===== src/rtl/shared_adder_arbiter.sv =====
// shared_adder_arbiter: one registered adder time-shared between NREQ requesters.
// A round-robin pointer picks the next requester, and a three-state sequencer runs
// accept -> compute -> respond, so at most one operand pair is in flight.
//
//   state | meaning
//   ------+---------------------------------------------------------------
//   IDLE  | waiting for any req_valid; grants one requester and captures its pair
//   EXEC  | adds the captured operands into rsp_sum and raises rsp_valid
//   RESP  | holds the result until rsp_ready, then advances the pointer
module shared_adder_arbiter #(
    parameter int NREQ = 4,
    parameter int W    = 6,
    parameter int IDW  = (NREQ > 1) ? $clog2(NREQ) : 1
) (
    input  logic                clk,
    input  logic                rst,
    input  logic [NREQ-1:0]     req_valid,
    input  logic [NREQ*W-1:0]   req_a,
    input  logic [NREQ*W-1:0]   req_b,
    output logic [NREQ-1:0]     req_ready,
    output logic                rsp_valid,
    output logic [IDW-1:0]      rsp_id,
    output logic [W:0]          rsp_sum,
    input  logic                rsp_ready,
    output logic                busy
);

    typedef enum logic [1:0] {
        IDLE = 2'd0,
        EXEC = 2'd1,
        RESP = 2'd2
    } state_t;

    state_t         state_q;
    state_t         state_d;
    logic [IDW-1:0] ptr_q;
    logic [IDW-1:0] id_q;
    logic [W-1:0]   a_q;
    logic [W-1:0]   b_q;
    logic           grant_found;
    logic [IDW-1:0] grant_id;
    logic [IDW:0]   scan_idx;

    // Round-robin search: first valid requester starting at ptr and wrapping at NREQ.
    // The extra index bit keeps ptr+i from overflowing before the wrap subtraction.
    always_comb begin
        grant_found = 1'b0;
        grant_id    = '0;
        scan_idx    = '0;
        for (int i = 0; i < NREQ; i++) begin
            scan_idx = {1'b0, ptr_q} + (IDW+1)'(i);
            if (scan_idx >= (IDW+1)'(NREQ)) begin
                scan_idx = scan_idx - (IDW+1)'(NREQ);
            end
            if (!grant_found && req_valid[scan_idx[IDW-1:0]]) begin
                grant_found = 1'b1;
                grant_id    = scan_idx[IDW-1:0];
            end
        end
    end

    // One-hot accept strobe, only offered while idle and out of reset.
    always_comb begin
        req_ready = '0;
        if (!rst && state_q == IDLE && grant_found) begin
            req_ready[grant_id] = 1'b1;
        end
    end

    // Sequencer state register.
    always_ff @(posedge clk) begin
        if (rst) begin
            state_q <= IDLE;
        end else begin
            state_q <= state_d;
        end
    end

    // Sequencer next-state logic.
    always_comb begin
        state_d = state_q;
        case (state_q)
            IDLE:    if (grant_found) state_d = EXEC;
            EXEC:    state_d = RESP;
            RESP:    if (rsp_ready) state_d = IDLE;
            default: state_d = IDLE;
        endcase
    end

    // Operand capture, addition, response hold and pointer advance.
    always_ff @(posedge clk) begin
        if (rst) begin
            ptr_q     <= '0;
            id_q      <= '0;
            a_q       <= '0;
            b_q       <= '0;
            rsp_valid <= 1'b0;
            rsp_id    <= '0;
            rsp_sum   <= '0;
        end else begin
            case (state_q)
                IDLE: begin
                    if (grant_found) begin
                        a_q  <= req_a[int'(grant_id)*W +: W];
                        b_q  <= req_b[int'(grant_id)*W +: W];
                        id_q <= grant_id;
                    end
                end
                EXEC: begin
                    rsp_sum   <= {1'b0, a_q} + {1'b0, b_q};
                    rsp_id    <= id_q;
                    rsp_valid <= 1'b1;
                end
                RESP: begin
                    if (rsp_ready) begin
                        rsp_valid <= 1'b0;
                        ptr_q     <= (id_q == IDW'(NREQ-1)) ? '0 : id_q + 1'b1;
                    end
                end
                default: begin
                    rsp_valid <= 1'b0;
                end
            endcase
        end
    end

    assign busy = (state_q != IDLE);

endmodule

===== config.mk =====
export PLATFORM = ihp-sg13g2
export DESIGN_NAME = shared_adder_arbiter
export DESIGN_NICKNAME = d
export VERILOG_FILES = /design/src/rtl/shared_adder_arbiter.sv
export SDC_FILE = /design/constraint.sdc
export NUM_CORES = 1
export LEC_CHECK = 0
export BUFFER_PORTS_ARGS = -buffer_cell sg13g2_buf_2
export CORE_ASPECT_RATIO = 0.9
export CORE_MARGIN = 17
export CORE_UTILIZATION = 32
export DETAILED_ROUTE_END_ITERATION = 8
export HOLD_SLACK_MARGIN = 0.06
export PLACE_DENSITY_LB_ADDON = 0.12
export SKIP_LAST_GASP = 1
export SYNTH_ARGS = -nofsm -noshare
export SYNTH_HDL_FRONTEND = slang
export SYNTH_SLANG_ARGS = --single-unit

===== constraint.sdc =====
create_clock -name clk -period 1.3 [get_ports clk]
set_clock_uncertainty 0.1 [all_clocks]
set_input_delay 0.195 -clock clk [delete_from_list [all_inputs] [get_ports clk]]
set_output_delay 0.195 -clock clk [all_outputs]
set_load 0.01 [all_outputs]

Yosys cells after proc, flatten, opt, wreduce, memory -nomap -nowiden
Cells that the tools add are included.

storage, ports and cells
  output and inout port bits = 15
  word-level logic and storage cells = 81
  bits in registers = 28
  input port bits = 55

operators by class
  bitwise operators = 1
  add/sub/neg operators = 9
  magnitude comparators = 10
  shift-type cells = 2
  multipliers = 1
  equality and inequality tests = 5
  mux-type cells = 29
  reduce and logical (&&, ||, !) cells = 16

operator list
  operator               count
  $shiftx A24 B32 Y6     1
  $shiftx A24 B6 Y6      1
  $mux W2                11
  $lt A2 B3 Y1 const B   5
  $mux W1                10
  $ge A3 B3 Y1 const B   3
  $bmux W1 S2            4
  $reduce_and A2 Y1      4
  $sub A2 B1 Y2 const B  4
  $add A6 B6 Y7          1
  $add A2 B2 Y3 const B  2
  $logic_and A1 B1 Y1    6
  $pmux W2 S3            1
  $eq A2 B2 Y1 const B   2
  $logic_not A1 Y1       4
  $mul A2 B2 Y4 const B  1
  $mux W4                1
  $ne A2 B2 Y1 const B   2
  $add A2 B1 Y3 const B  1
  $ge A2 B3 Y1 const B   1
  $pmux W1 S3            1
  $add A2 B1 Y2 const B  1
  $demux W1 S2           1
  $eq A2 B1 Y1 const B   1
  4 further kinds        4

Logic depth before layout (Yosys ltp)
Gate-level depths: netlist of run 1.

  word-level depth = 19
  depth in mapped cells = 8
  mapped depth without buffers = 6

Worst setup path after synthesis of run 1
Ideal clock, no wire load.

  path kind = register to register
  from = reg ptr_q[0]
  to = reg a_q[0]
  setup time = 0.138 ns
  data arrival time = 0.989 ns
  data required time = 1.062 ns
  path slack = 0.073 ns
  stages on the path, launching flop included = 8
  cell sequence = dfrbpq_1 nand2b_2 nand3_1 a22oi_1 buf_8 mux2_1 nand2_1 a221oi_1

on the way
  word-level cells in the longest chain between the ends = 16
  elaborated cells on any way between the ends = 40

RTL lines
  item                                                    line  text
  start, declared                                         36    logic [IDW-1:0] ptr_q;
  start signal, assigned                                  117   ptr_q <= (id_q == IDW'(NREQ-1)) ? '0 : id_q + 1'b1;
  branches (longest 16 deep; another with $add A2 B1 Y3)  n/a
  end signal, assigned                                    104   a_q <= req_a[int'(grant_id)*W +: W];
  end, declared                                           38    logic [W-1:0] a_q;

Several ways; the timed one is not identified. The select of a mux whose other input is x is not followed.
A chain may end at the register's enable or synchronous reset.

Worst setup path after layout of run 1
  from = reg ptr_q[1]
  to = out req_ready[1]

on the way
  word-level cells in the longest chain between the ends = 19
  elaborated cells on any way between the ends = 44

RTL lines
  item                                                    line  text
  branches (longest 18 deep; another with $add A2 B1 Y3)  n/a
  $mux W4 *                                               65    if (!rst && state_q == IDLE && grant_found) begin
  end, declared                                           20    output logic [NREQ-1:0] req_ready,

Mark *: on every way between the ends. The select of a mux whose other input is x is not followed.

==> reports/results.txt, run 1 <==
Reg2reg setup slack = 10 ps
Total Power = 2.18 mW
Xor and xnor area share after synthesis = 4.31%
Pwr dens = 461 nW/um^2
Drt drc = 0
DR pass1 iterations = 4
Worst path required time = 1000 ps
Hold Slack = 84.9 ps
Die Width = 142 um
Largest net degree at the start of global routing = 9
Synth top area share = 40.7%
Nature of the critical path endpoint = output pin
Failing checks = setup timing
First-pass GRT wire length = 12.0 mm
Total CTS buffers = 5
Clk sink count = 28
Setup crit start = ptr_q[1]
Critical Path End = req_ready[1]
Chip Height = 131 um
CTS tree = done
Metal3 wire len = 4.02 mm
Slew @ Worst Pin = 212 ps
Wl on Metal2 = 4.02 mm
FF-to-FF path depth = 9
Simple-Gate Fraction of Synth Area = 20.2%
Hold crit path type = in -> reg
Hold-fix buffers, CTS = 0
Tap Count = 0
Synthesis-stage register bit count = 28
Routed wire per std cell = 22.1 um
H-tree depth = 2
Fill cells = 675
Critical Path Source Type = flop
Worst R2R End = a_q[5]
Area leader, netlist = dfrbpq_1
Vias = 2005
Final hold violations = 0
GRT Total Usage = 5.69%
Reg-to-reg critical path startpoint = ptr_q[1]
Final layout net count = 426
Setup CP Type = reg -> out
Worst-Skew Late Latency = 200 ps
Die ar. = 18700 um^2
Dominant combinational cell family by area after synthesis = compound AO/OA/AOI/OAI gates
Final setup vio count = 4
Cells after Synth = 221
I/O Buffers = 69
Slew headroom = 91.5%
HP Start = rst
Max Fclk = 762 MHz
Worst VDD drop = 3.55 mV
MaxCap Viol Count = 0
Status = complete, but fails checks
RSZ-0062 raised after global routing = yes
Post-synth cell types = 26
Maximum clock insertion buffer count = 2
Complex-gate fraction of the synthesized area = 20.3%
Post-DRT Antenna Nets = 0
CP max FO = 5
Post-DP Area = 4420 um^2
Highest metal used = Metal4
Layout area overhead = 40.4%
DP Worst Slack = -54.9 ps
Initial antenna violation count = 0
Core Rows = 25
Syn. warnings = 1
Clock root cell = buf_4
Final core occ = 46.6%
Remaining Overflow, GRT = 0
Via density = 5.43
Metal4 WL = 99 um
Fraction of layout cells with a size suffix above 1 = 28.5%
HPWL Detailed = 6.47 mm
Final setup margin = -12.9 ps
Initial Util = 33.2%
Core Box Area = 10200 um^2
Gpl congestion = 0.529
Antenna diode count = 0
Final count of pins violating max slew = 0
Synth Area per Inst = 15.3 um^2
Max-fanout violation count = 0
Register area share after synthesis = 40.7%
Fin crit share = 101%
Multiplexer share of the synthesized area = 7.16%
Reg clk slew, reported paths = 50 ps
Synth top area cells = dfrbpq_1 (41%), a221oi_1 (11%), mux2_1 (5.4%)
Post-route cell area = 4730 um^2
Period minus WS final = 1310 ps
Initial drt markers = 85
Mapped cell area = 3370 um^2
Number of global-route vias before repair = 2020
I/O pin count = 70
Routed Wire Length = 8.14 mm
Pleak = 355 nW
Critical path arrival = 1020 ps
==> area by class of cell <==
class | count | area (um^2) | area share (%)
Clock buffer | 5 | 72.6 | 1.53
Inverter | 17 | 98.0 | 2.07
Multi-Input combinational cell | 162 | 1790 | 37.7
Sequential cell | 28 | 1380 | 29.1
Tie cell | 28 | 203 | 4.29
Timing Repair Buffer | 129 | 1200 | 25.3
==> cell usage after synthesis <==
master    count
dfrbpq_1     28
a221oi_1     26
nand2_1      25
nor2_1       19
a21oi_1      17
inv_1        16
buf_1        10
mux2_1       10
nand2b_1      9
o21ai_1       9
and2_1        5
nand3_1       5
nand3b_1      5
nor3_1        5
xnor2_1       5
xor2_1        5
a21o_1        3
a22oi_1       3
buf_8         3
mux2_2        3
nor2b_1       3
or2_1         3
inv_4         1
nand2b_2      1
nor4_1        1
tiehi         1
==> power breakdown <==
group,internal (mW),switching (mW),total (mW)
logic,0.275,0.256,0.531
registers,1.28,0.0454,1.32
clock network,0.143,0.184,0.327
==> layer usage <==
metal,vias to the layer above,GRT usage (%)
Metal5,-,0
Metal4,0,0
Metal3,25,10.6
Metal2,904,12.3
Metal1,1076,-
==> registers in the layout, summed over array words and instances, names as in the netlist <==
| name | cells |
|---|---|
| ptr_q | 2 |
| state_q | 2 |
| id_q | 2 |
| rsp_id | 2 |
| b_q | 6 |
| a_q | 6 |
| rsp_valid | 1 |
| rsp_sum | 7 |
==> cells in the final DEF, fill, tap and decap left out, drive strengths merged, types with 9 or more instances in the layout <==
master,synthesis,final
a221oi,26,26
mux2,13,13
nand2b,10,10
dfrbpq,28,28
nand2,25,25
nor2,19,19
o21ai,9,9
inv,17,17
tiehi,1,28
buf,13,134
a21oi,17,17
==> logic make-up (layout without fill, tap and decap cells) <==
logic type,Yosys count,after routing
and+or+nand+nor,81,81
AOI/OAI and AO/OA,58,58
muxes,13,13
buffers and inverters,30,151
other,1,28
DFF,28,28
xor gates and xnor gates,10,10
==> stage by stage <==
step | cells | setup TNS, ps
2_1_floorplan | 248 | 0
3_3_place_gp | 347 | -129
3_5_place_dp | 347 | -292
4_1_cts | 357 | -16.1
5_1_grt | 369 | -1180
6_report | 369 | -27.7
==> what timing repair did <==
item                                    in CTS  in global routing
resized for setup                            9                 13
endpoints found under the setup margin      11                 19
pin swaps                                    3                 16
setup buffers                                5                 12
==> how the worst min path moves through the flow <==
stage,end,slack [ps],cells past startpoint
5_1_grt,ptr_q[0],90,2
3_3_place_gp,rsp_sum[1],190,2
3_5_place_dp,rsp_sum[2],190,2
6_report,ptr_q[0],80,2
2_1_floorplan,state_q[0],180,1
4_1_cts,ptr_q[0],80,2
==> critical path, cell delays in order (launching register included) <==
cell      delay (ps)
dfrbpq_2         220
buf_2            110
a21oi_1           90
nor2_1            50
nor3_1           100
buf_2            100
and2_1            80
buf_2             80
No activity file was read; power rests on OpenSTA's default activity.
==> inputs of run 2 (changes only) <==
- REMOVE_ABC_BUFFERS: unset -> 1
==> run 2 against run 1 <==
Routed wire length fell by 2.6%. Critical endpoint is now req_ready[3]. Total power shrank 0.14%. Non-clock buffer count shrank 10. Clock-buffer cell count unchanged. Critical path type unchanged. Sequential power is essentially flat. Clock power about the same. The run still ends with setup timing unresolved. Sequential share of layout area is 0.36 points higher. Combinational power shrank 1%. Critical path depth shrank 1. Cell count fell by 2.7%.
==> reports/results.txt, run 2 (same netlist as run 1, synthesis figures left out) <==
Max FFs per register = 7
Status = complete, but fails checks
Final setup vio count = 2
Metal2 Resource Use GR = 13.1%
Die ar. = 18700 um^2
Largest Register = rsp_sum
Final core occ = 46.0%
Period minus WS final = 1330 ps
CP max FO = 5
Worst-Skew Late Latency = 200 ps
Max-fanout violation count = 0
First-pass GRT wire length = 12.4 mm
Largest net degree at the start of global routing = 9
Layout area overhead = 38.6%
Die Width = 142 um
Pwr dens = 466 nW/um^2
Inst Count DP = 333
Metal3 Track Usage GR = 10.2%
MaxCap Viol Count = 0
Nature of the critical path endpoint = output pin
Initial Util = 33.2%
Setup TNS Final = -52.3 ps
DR pass1 iterations = 4
Hold crit path type = in -> reg
Gpl congestion = 0.555
Final layout net count = 416
DP Worst Slack = -48.5 ps
Busiest grt layer = Metal2
Final count of pins violating max slew = 0
H-tree depth = 2
Pleak = 360 nW
CTS tree = done
Slew @ Worst Pin = 200 ps
Remaining Overflow, GRT = 0
Commonest non-fill, non-tap cell in the layout = buf_2
Post-route cell area = 4670 um^2
Routed Wire Length = 7.93 mm
Failing checks = setup timing
Routed wire per std cell = 22.1 um
Chip Height = 131 um
Filler-free cell count of the finished design = 359
Antenna diode count = 0
Setup CP Type = reg -> out
Initial drt markers = 80
Post-DRT Antenna Nets = 0
Initial antenna violation count = 0
Drt drc = 0
I/O Buffers = 69
Reg clk slew, reported paths = 50 ps
RSZ-0062 raised after global routing = yes
Critical Path Source Type = flop
Top library cells by usage in the layout, fill and taps aside = buf_2 (75), buf_1 (37), tiehi (28), a221oi_1 (26), dfrbpq_1 (26)
Largest registers = rsp_sum: 7 flops, a_q: 6 flops, b_q: 6 flops
Post-DP Area = 4330 um^2
Via density = 5.36
Fraction of layout cells with a size suffix above 1 = 29.0%
Fin crit share = 102%
Core Rows = 25
Tap Count = 0
Core Box Area = 10200 um^2
Number of global-route vias before repair = 2093
I/O pin count = 70
Clk sink count = 28
GRT Total Usage = 5.78%
Final setup margin = -27.0 ps
Final hold violations = 0
Vias = 1926
Clock root cell = buf_4
Max Fclk = 754 MHz
Critical path arrival = 1030 ps
Total CTS buffers = 5
Worst path required time = 1000 ps
Maximum clock insertion buffer count = 2
Metal4 Use GR = 0%
Worst VDD drop = 12.7 mV
Slew headroom = 92.0%
HPWL Detailed = 6.28 mm
[run 2: worst paths after layout]
check | startpoint | end | slack (ps) | depth (start not counted)
max | ptr_q[1] | req_ready[3] | -30 | 6
min | rst | a_q[5] | 100 | 2
max reg2reg | ptr_q[1] | b_q[5] | 40 | 8
min reg2reg | rsp_sum[1] | rsp_sum[1] | 200 | 2
[run 2: critical path: stages (launching register included)]
cell and delay [ps]:
dfrbpq_2 230, inv_4 40, a21o_1 110, a221oi_1 170
buf_1 120, and2_1 90, buf_2 80
[run 2: layout make-up]
type / count / area [um^2]
Fill cell: 650 / 5490
Multi-Input combinational cell: 162 / 1790
Sequential cell: 28 / 1380
Timing Repair Buffer: 119 / 1140
Tie cell: 28 / 203
Inverter: 17 / 98.0
Clock buffer: 5 / 72.6
[run 2: what timing repair did]
action	CTS	global route
pin swaps	4	21
resized for setup	6	16
setup endpoints to repair	12	19
setup buffers	13	10
hold buffers	0	0
[run 2: through the flow]
step                hold slack [ps]  power, mW
global route                    111       2.30
global placement                189       1.83
finish                          103       2.18
floorplan                       148       1.62
detailed placement              189       1.84
CTS                            98.0       2.17
[run 2: per-layer routing]
metal	vias to the layer above	routed length (um)	share of wire (%)
Metal1	1060	-	-
Metal2	834	4090	52
Metal3	30	3710	47
Metal4	2	129	1.6
Metal5	-	1	0.013
[run 2: report_power, final]
group | total, mW | internal (mW) | switching (mW)
Sequential | 1.33 | 1.28 | 0.0461
Combinational | 0.524 | 0.273 | 0.251
Clock | 0.329 | 0.143 | 0.186
Total | 2.18 | 1.70 | 0.484
==> inputs of run 3 (changes only) <==
==> constraint.sdc (replaced) <==
create_clock -name clk -period 1.3 [get_ports clk]
set_clock_uncertainty 0.1 [all_clocks]
set_input_delay 0.13 -clock clk [delete_from_list [all_inputs] [get_ports clk]]
set_output_delay 0.13 -clock clk [all_outputs]
set_load 0.01 [all_outputs]
==> run 3 against run 2 <==
The flow still finishes with violations (setup timing). Design area down 1.8%. Highest routed layer is now Metal4. Global-route usage down 0.14 points. Clock power down 1%. Via count down 2.6%. Critical endpoint is now a_q[0]. Largest cell class unchanged. Clock-buffer cell count unchanged. Core utilization down 0.84 points. First-iteration DRC count up 24%. Critical path type is now reg -> reg. Die area unchanged. Cell count down 1.7%.
==> reports/results.txt, run 3 (same netlist as run 1, synthesis figures left out) <==
Status = complete, but fails checks
Maximum clock insertion buffer count = 2
Highest metal used = Metal4
Period minus WS final = 1310 ps
Chip Height = 131 um
Setup CP Type = reg -> reg
Wl on Metal2 = 3.92 mm
Core Rows = 25
Max FFs per register = 7
Max-fanout violation count = 0
Slew headroom = 92.2%
Clock power share = 15.0%
Total CTS buffers = 5
Pleak = 366 nW
Hold Slack = 91.2 ps
Via density = 5.31
Metal3 wire len = 3.66 mm
Pwr dens = 472 nW/um^2
Comb pwr share = 23.8%
Routed wire per std cell = 22.0 um
Final hold violations = 0
Final count of pins violating max slew = 0
Psw = 473 uW
Sw Ratio = 21.9%
MaxCap Viol Count = 0
Metal4 WL = 195 um
Final setup vio count = 5
Post-DRT Antenna Nets = 0
Number of global-route vias before repair = 1938
Largest net degree at the start of global routing = 9
Remaining Overflow, GRT = 0
Routed Wire Length = 7.78 mm
Antenna diode count = 0
Core Box Area = 10200 um^2
Commonest non-fill, non-tap cell in the layout = buf_2
Clock root cell = buf_4
Critical Path Source Type = flop
Drt drc = 0
Die Width = 142 um
I/O Buffers = 69
Vias = 1875
Initial antenna violation count = 0
Initial Util = 33.2%
Worst VDD drop = 5.47 mV
Hold crit path type = in -> reg
Die ar. = 18700 um^2
Fraction of layout cells with a size suffix above 1 = 27.2%
Total Power = 2.16 mW
Fin crit share = 101%
Largest Register = rsp_sum
DR pass1 iterations = 4
Tap Count = 0
Layout area overhead = 36.1%
Worst-Skew Late Latency = 200 ps
Worst Hold Path Cells = 3
I/O pin count = 70
RSZ-0062 raised after global routing = yes
Top library cells by usage in the layout, fill and taps aside = buf_2 (73), buf_1 (32), tiehi (28), a221oi_1 (26), dfrbpq_1 (26)
Pint = 1.69 mW
Max Fclk = 761 MHz
Final layout net count = 410
Flop pwr share = 61.2%
CP max FO = 8
Largest registers = rsp_sum: 7 flops, a_q: 6 flops, b_q: 6 flops
Filler-free cell count of the finished design = 353
Gpl congestion = 0.583
First-pass GRT wire length = 11.9 mm
HPWL Detailed = 6.34 mm
GRT Total Usage = 5.64%
Reg clk slew, reported paths = 50 ps
Critical path arrival = 1270 ps
Nature of the critical path endpoint = flop
Clk sink count = 28
Post-route cell area = 4590 um^2
Initial drt markers = 99
Final setup margin = -13.3 ps
Slew @ Worst Pin = 195 ps
CTS tree = done
Inst Count DP = 334
Failing checks = setup timing
FF-to-FF path depth = 7
Worst path required time = 1250 ps
Post-DP Area = 4350 um^2
H-tree depth = 2
## run 3: layer usage
metal / up-vias / track usage, %
Metal1: 1052 / -
Metal2: 790 / 13.0
Metal3: 33 / 9.83
Metal4: 0 / 0
Metal5: - / 0
## run 3: power groups by stage
stage / clock [mW] / sequential (mW) / combinational [mW]
after floorplan: 0 / 1.34 / 0.274
after global placement: 0 / 1.34 / 0.500
after detailed placement: 0 / 1.34 / 0.500
after CTS: 0.342 / 1.33 / 0.509
after global routing: 0.371 / 1.33 / 0.574
final: 0.325 / 1.33 / 0.515
## run 3: worst paths after layout
kind,slack [ps],start,to
min reg2reg,200,rsp_sum[1],rsp_sum[1]
max reg2reg,-10,ptr_q[1],a_q[0]
max,-10,ptr_q[1],a_q[0]
min,90,req_a[20],a_q[2]
## run 3: layout make-up
class / count / area [um^2]
Clock buffer: 5 / 72.6
Tie cell: 28 / 203
Inverter: 17 / 98.0
Multi-Input combinational cell: 162 / 1770
Fill cell: 654 / 5570
Timing Repair Buffer: 113 / 1070
Sequential cell: 28 / 1380
## run 3: repair_timing
item	in CTS	in global routing
hold buffers	2	0
setup buffers	3	9
pin swaps	2	8
hold endpoints to repair	6	0
resized for setup	5	8
endpoints found under the setup margin	12	19
## run 3: stage by stage
step	util, %	setup slack [ps]	TNS, ps
floorplan	-	-159	-1730
global placement	42.8	-11.0	-19.3
detailed placement	42.8	-47.2	-170
CTS	44.3	-6.79	-6.79
global route	45.2	-91.1	-866
finish	45.2	-13.3	-26.0
## run 3: worst max-delay path, stage by stage, from the launching register on
cell and delay [ps]:
dfrbpq_2 230, buf_1 90, a21oi_1 80, o21ai_1 140, a21o_1 230, buf_8 130
nand2_1 50, a221oi_1 130
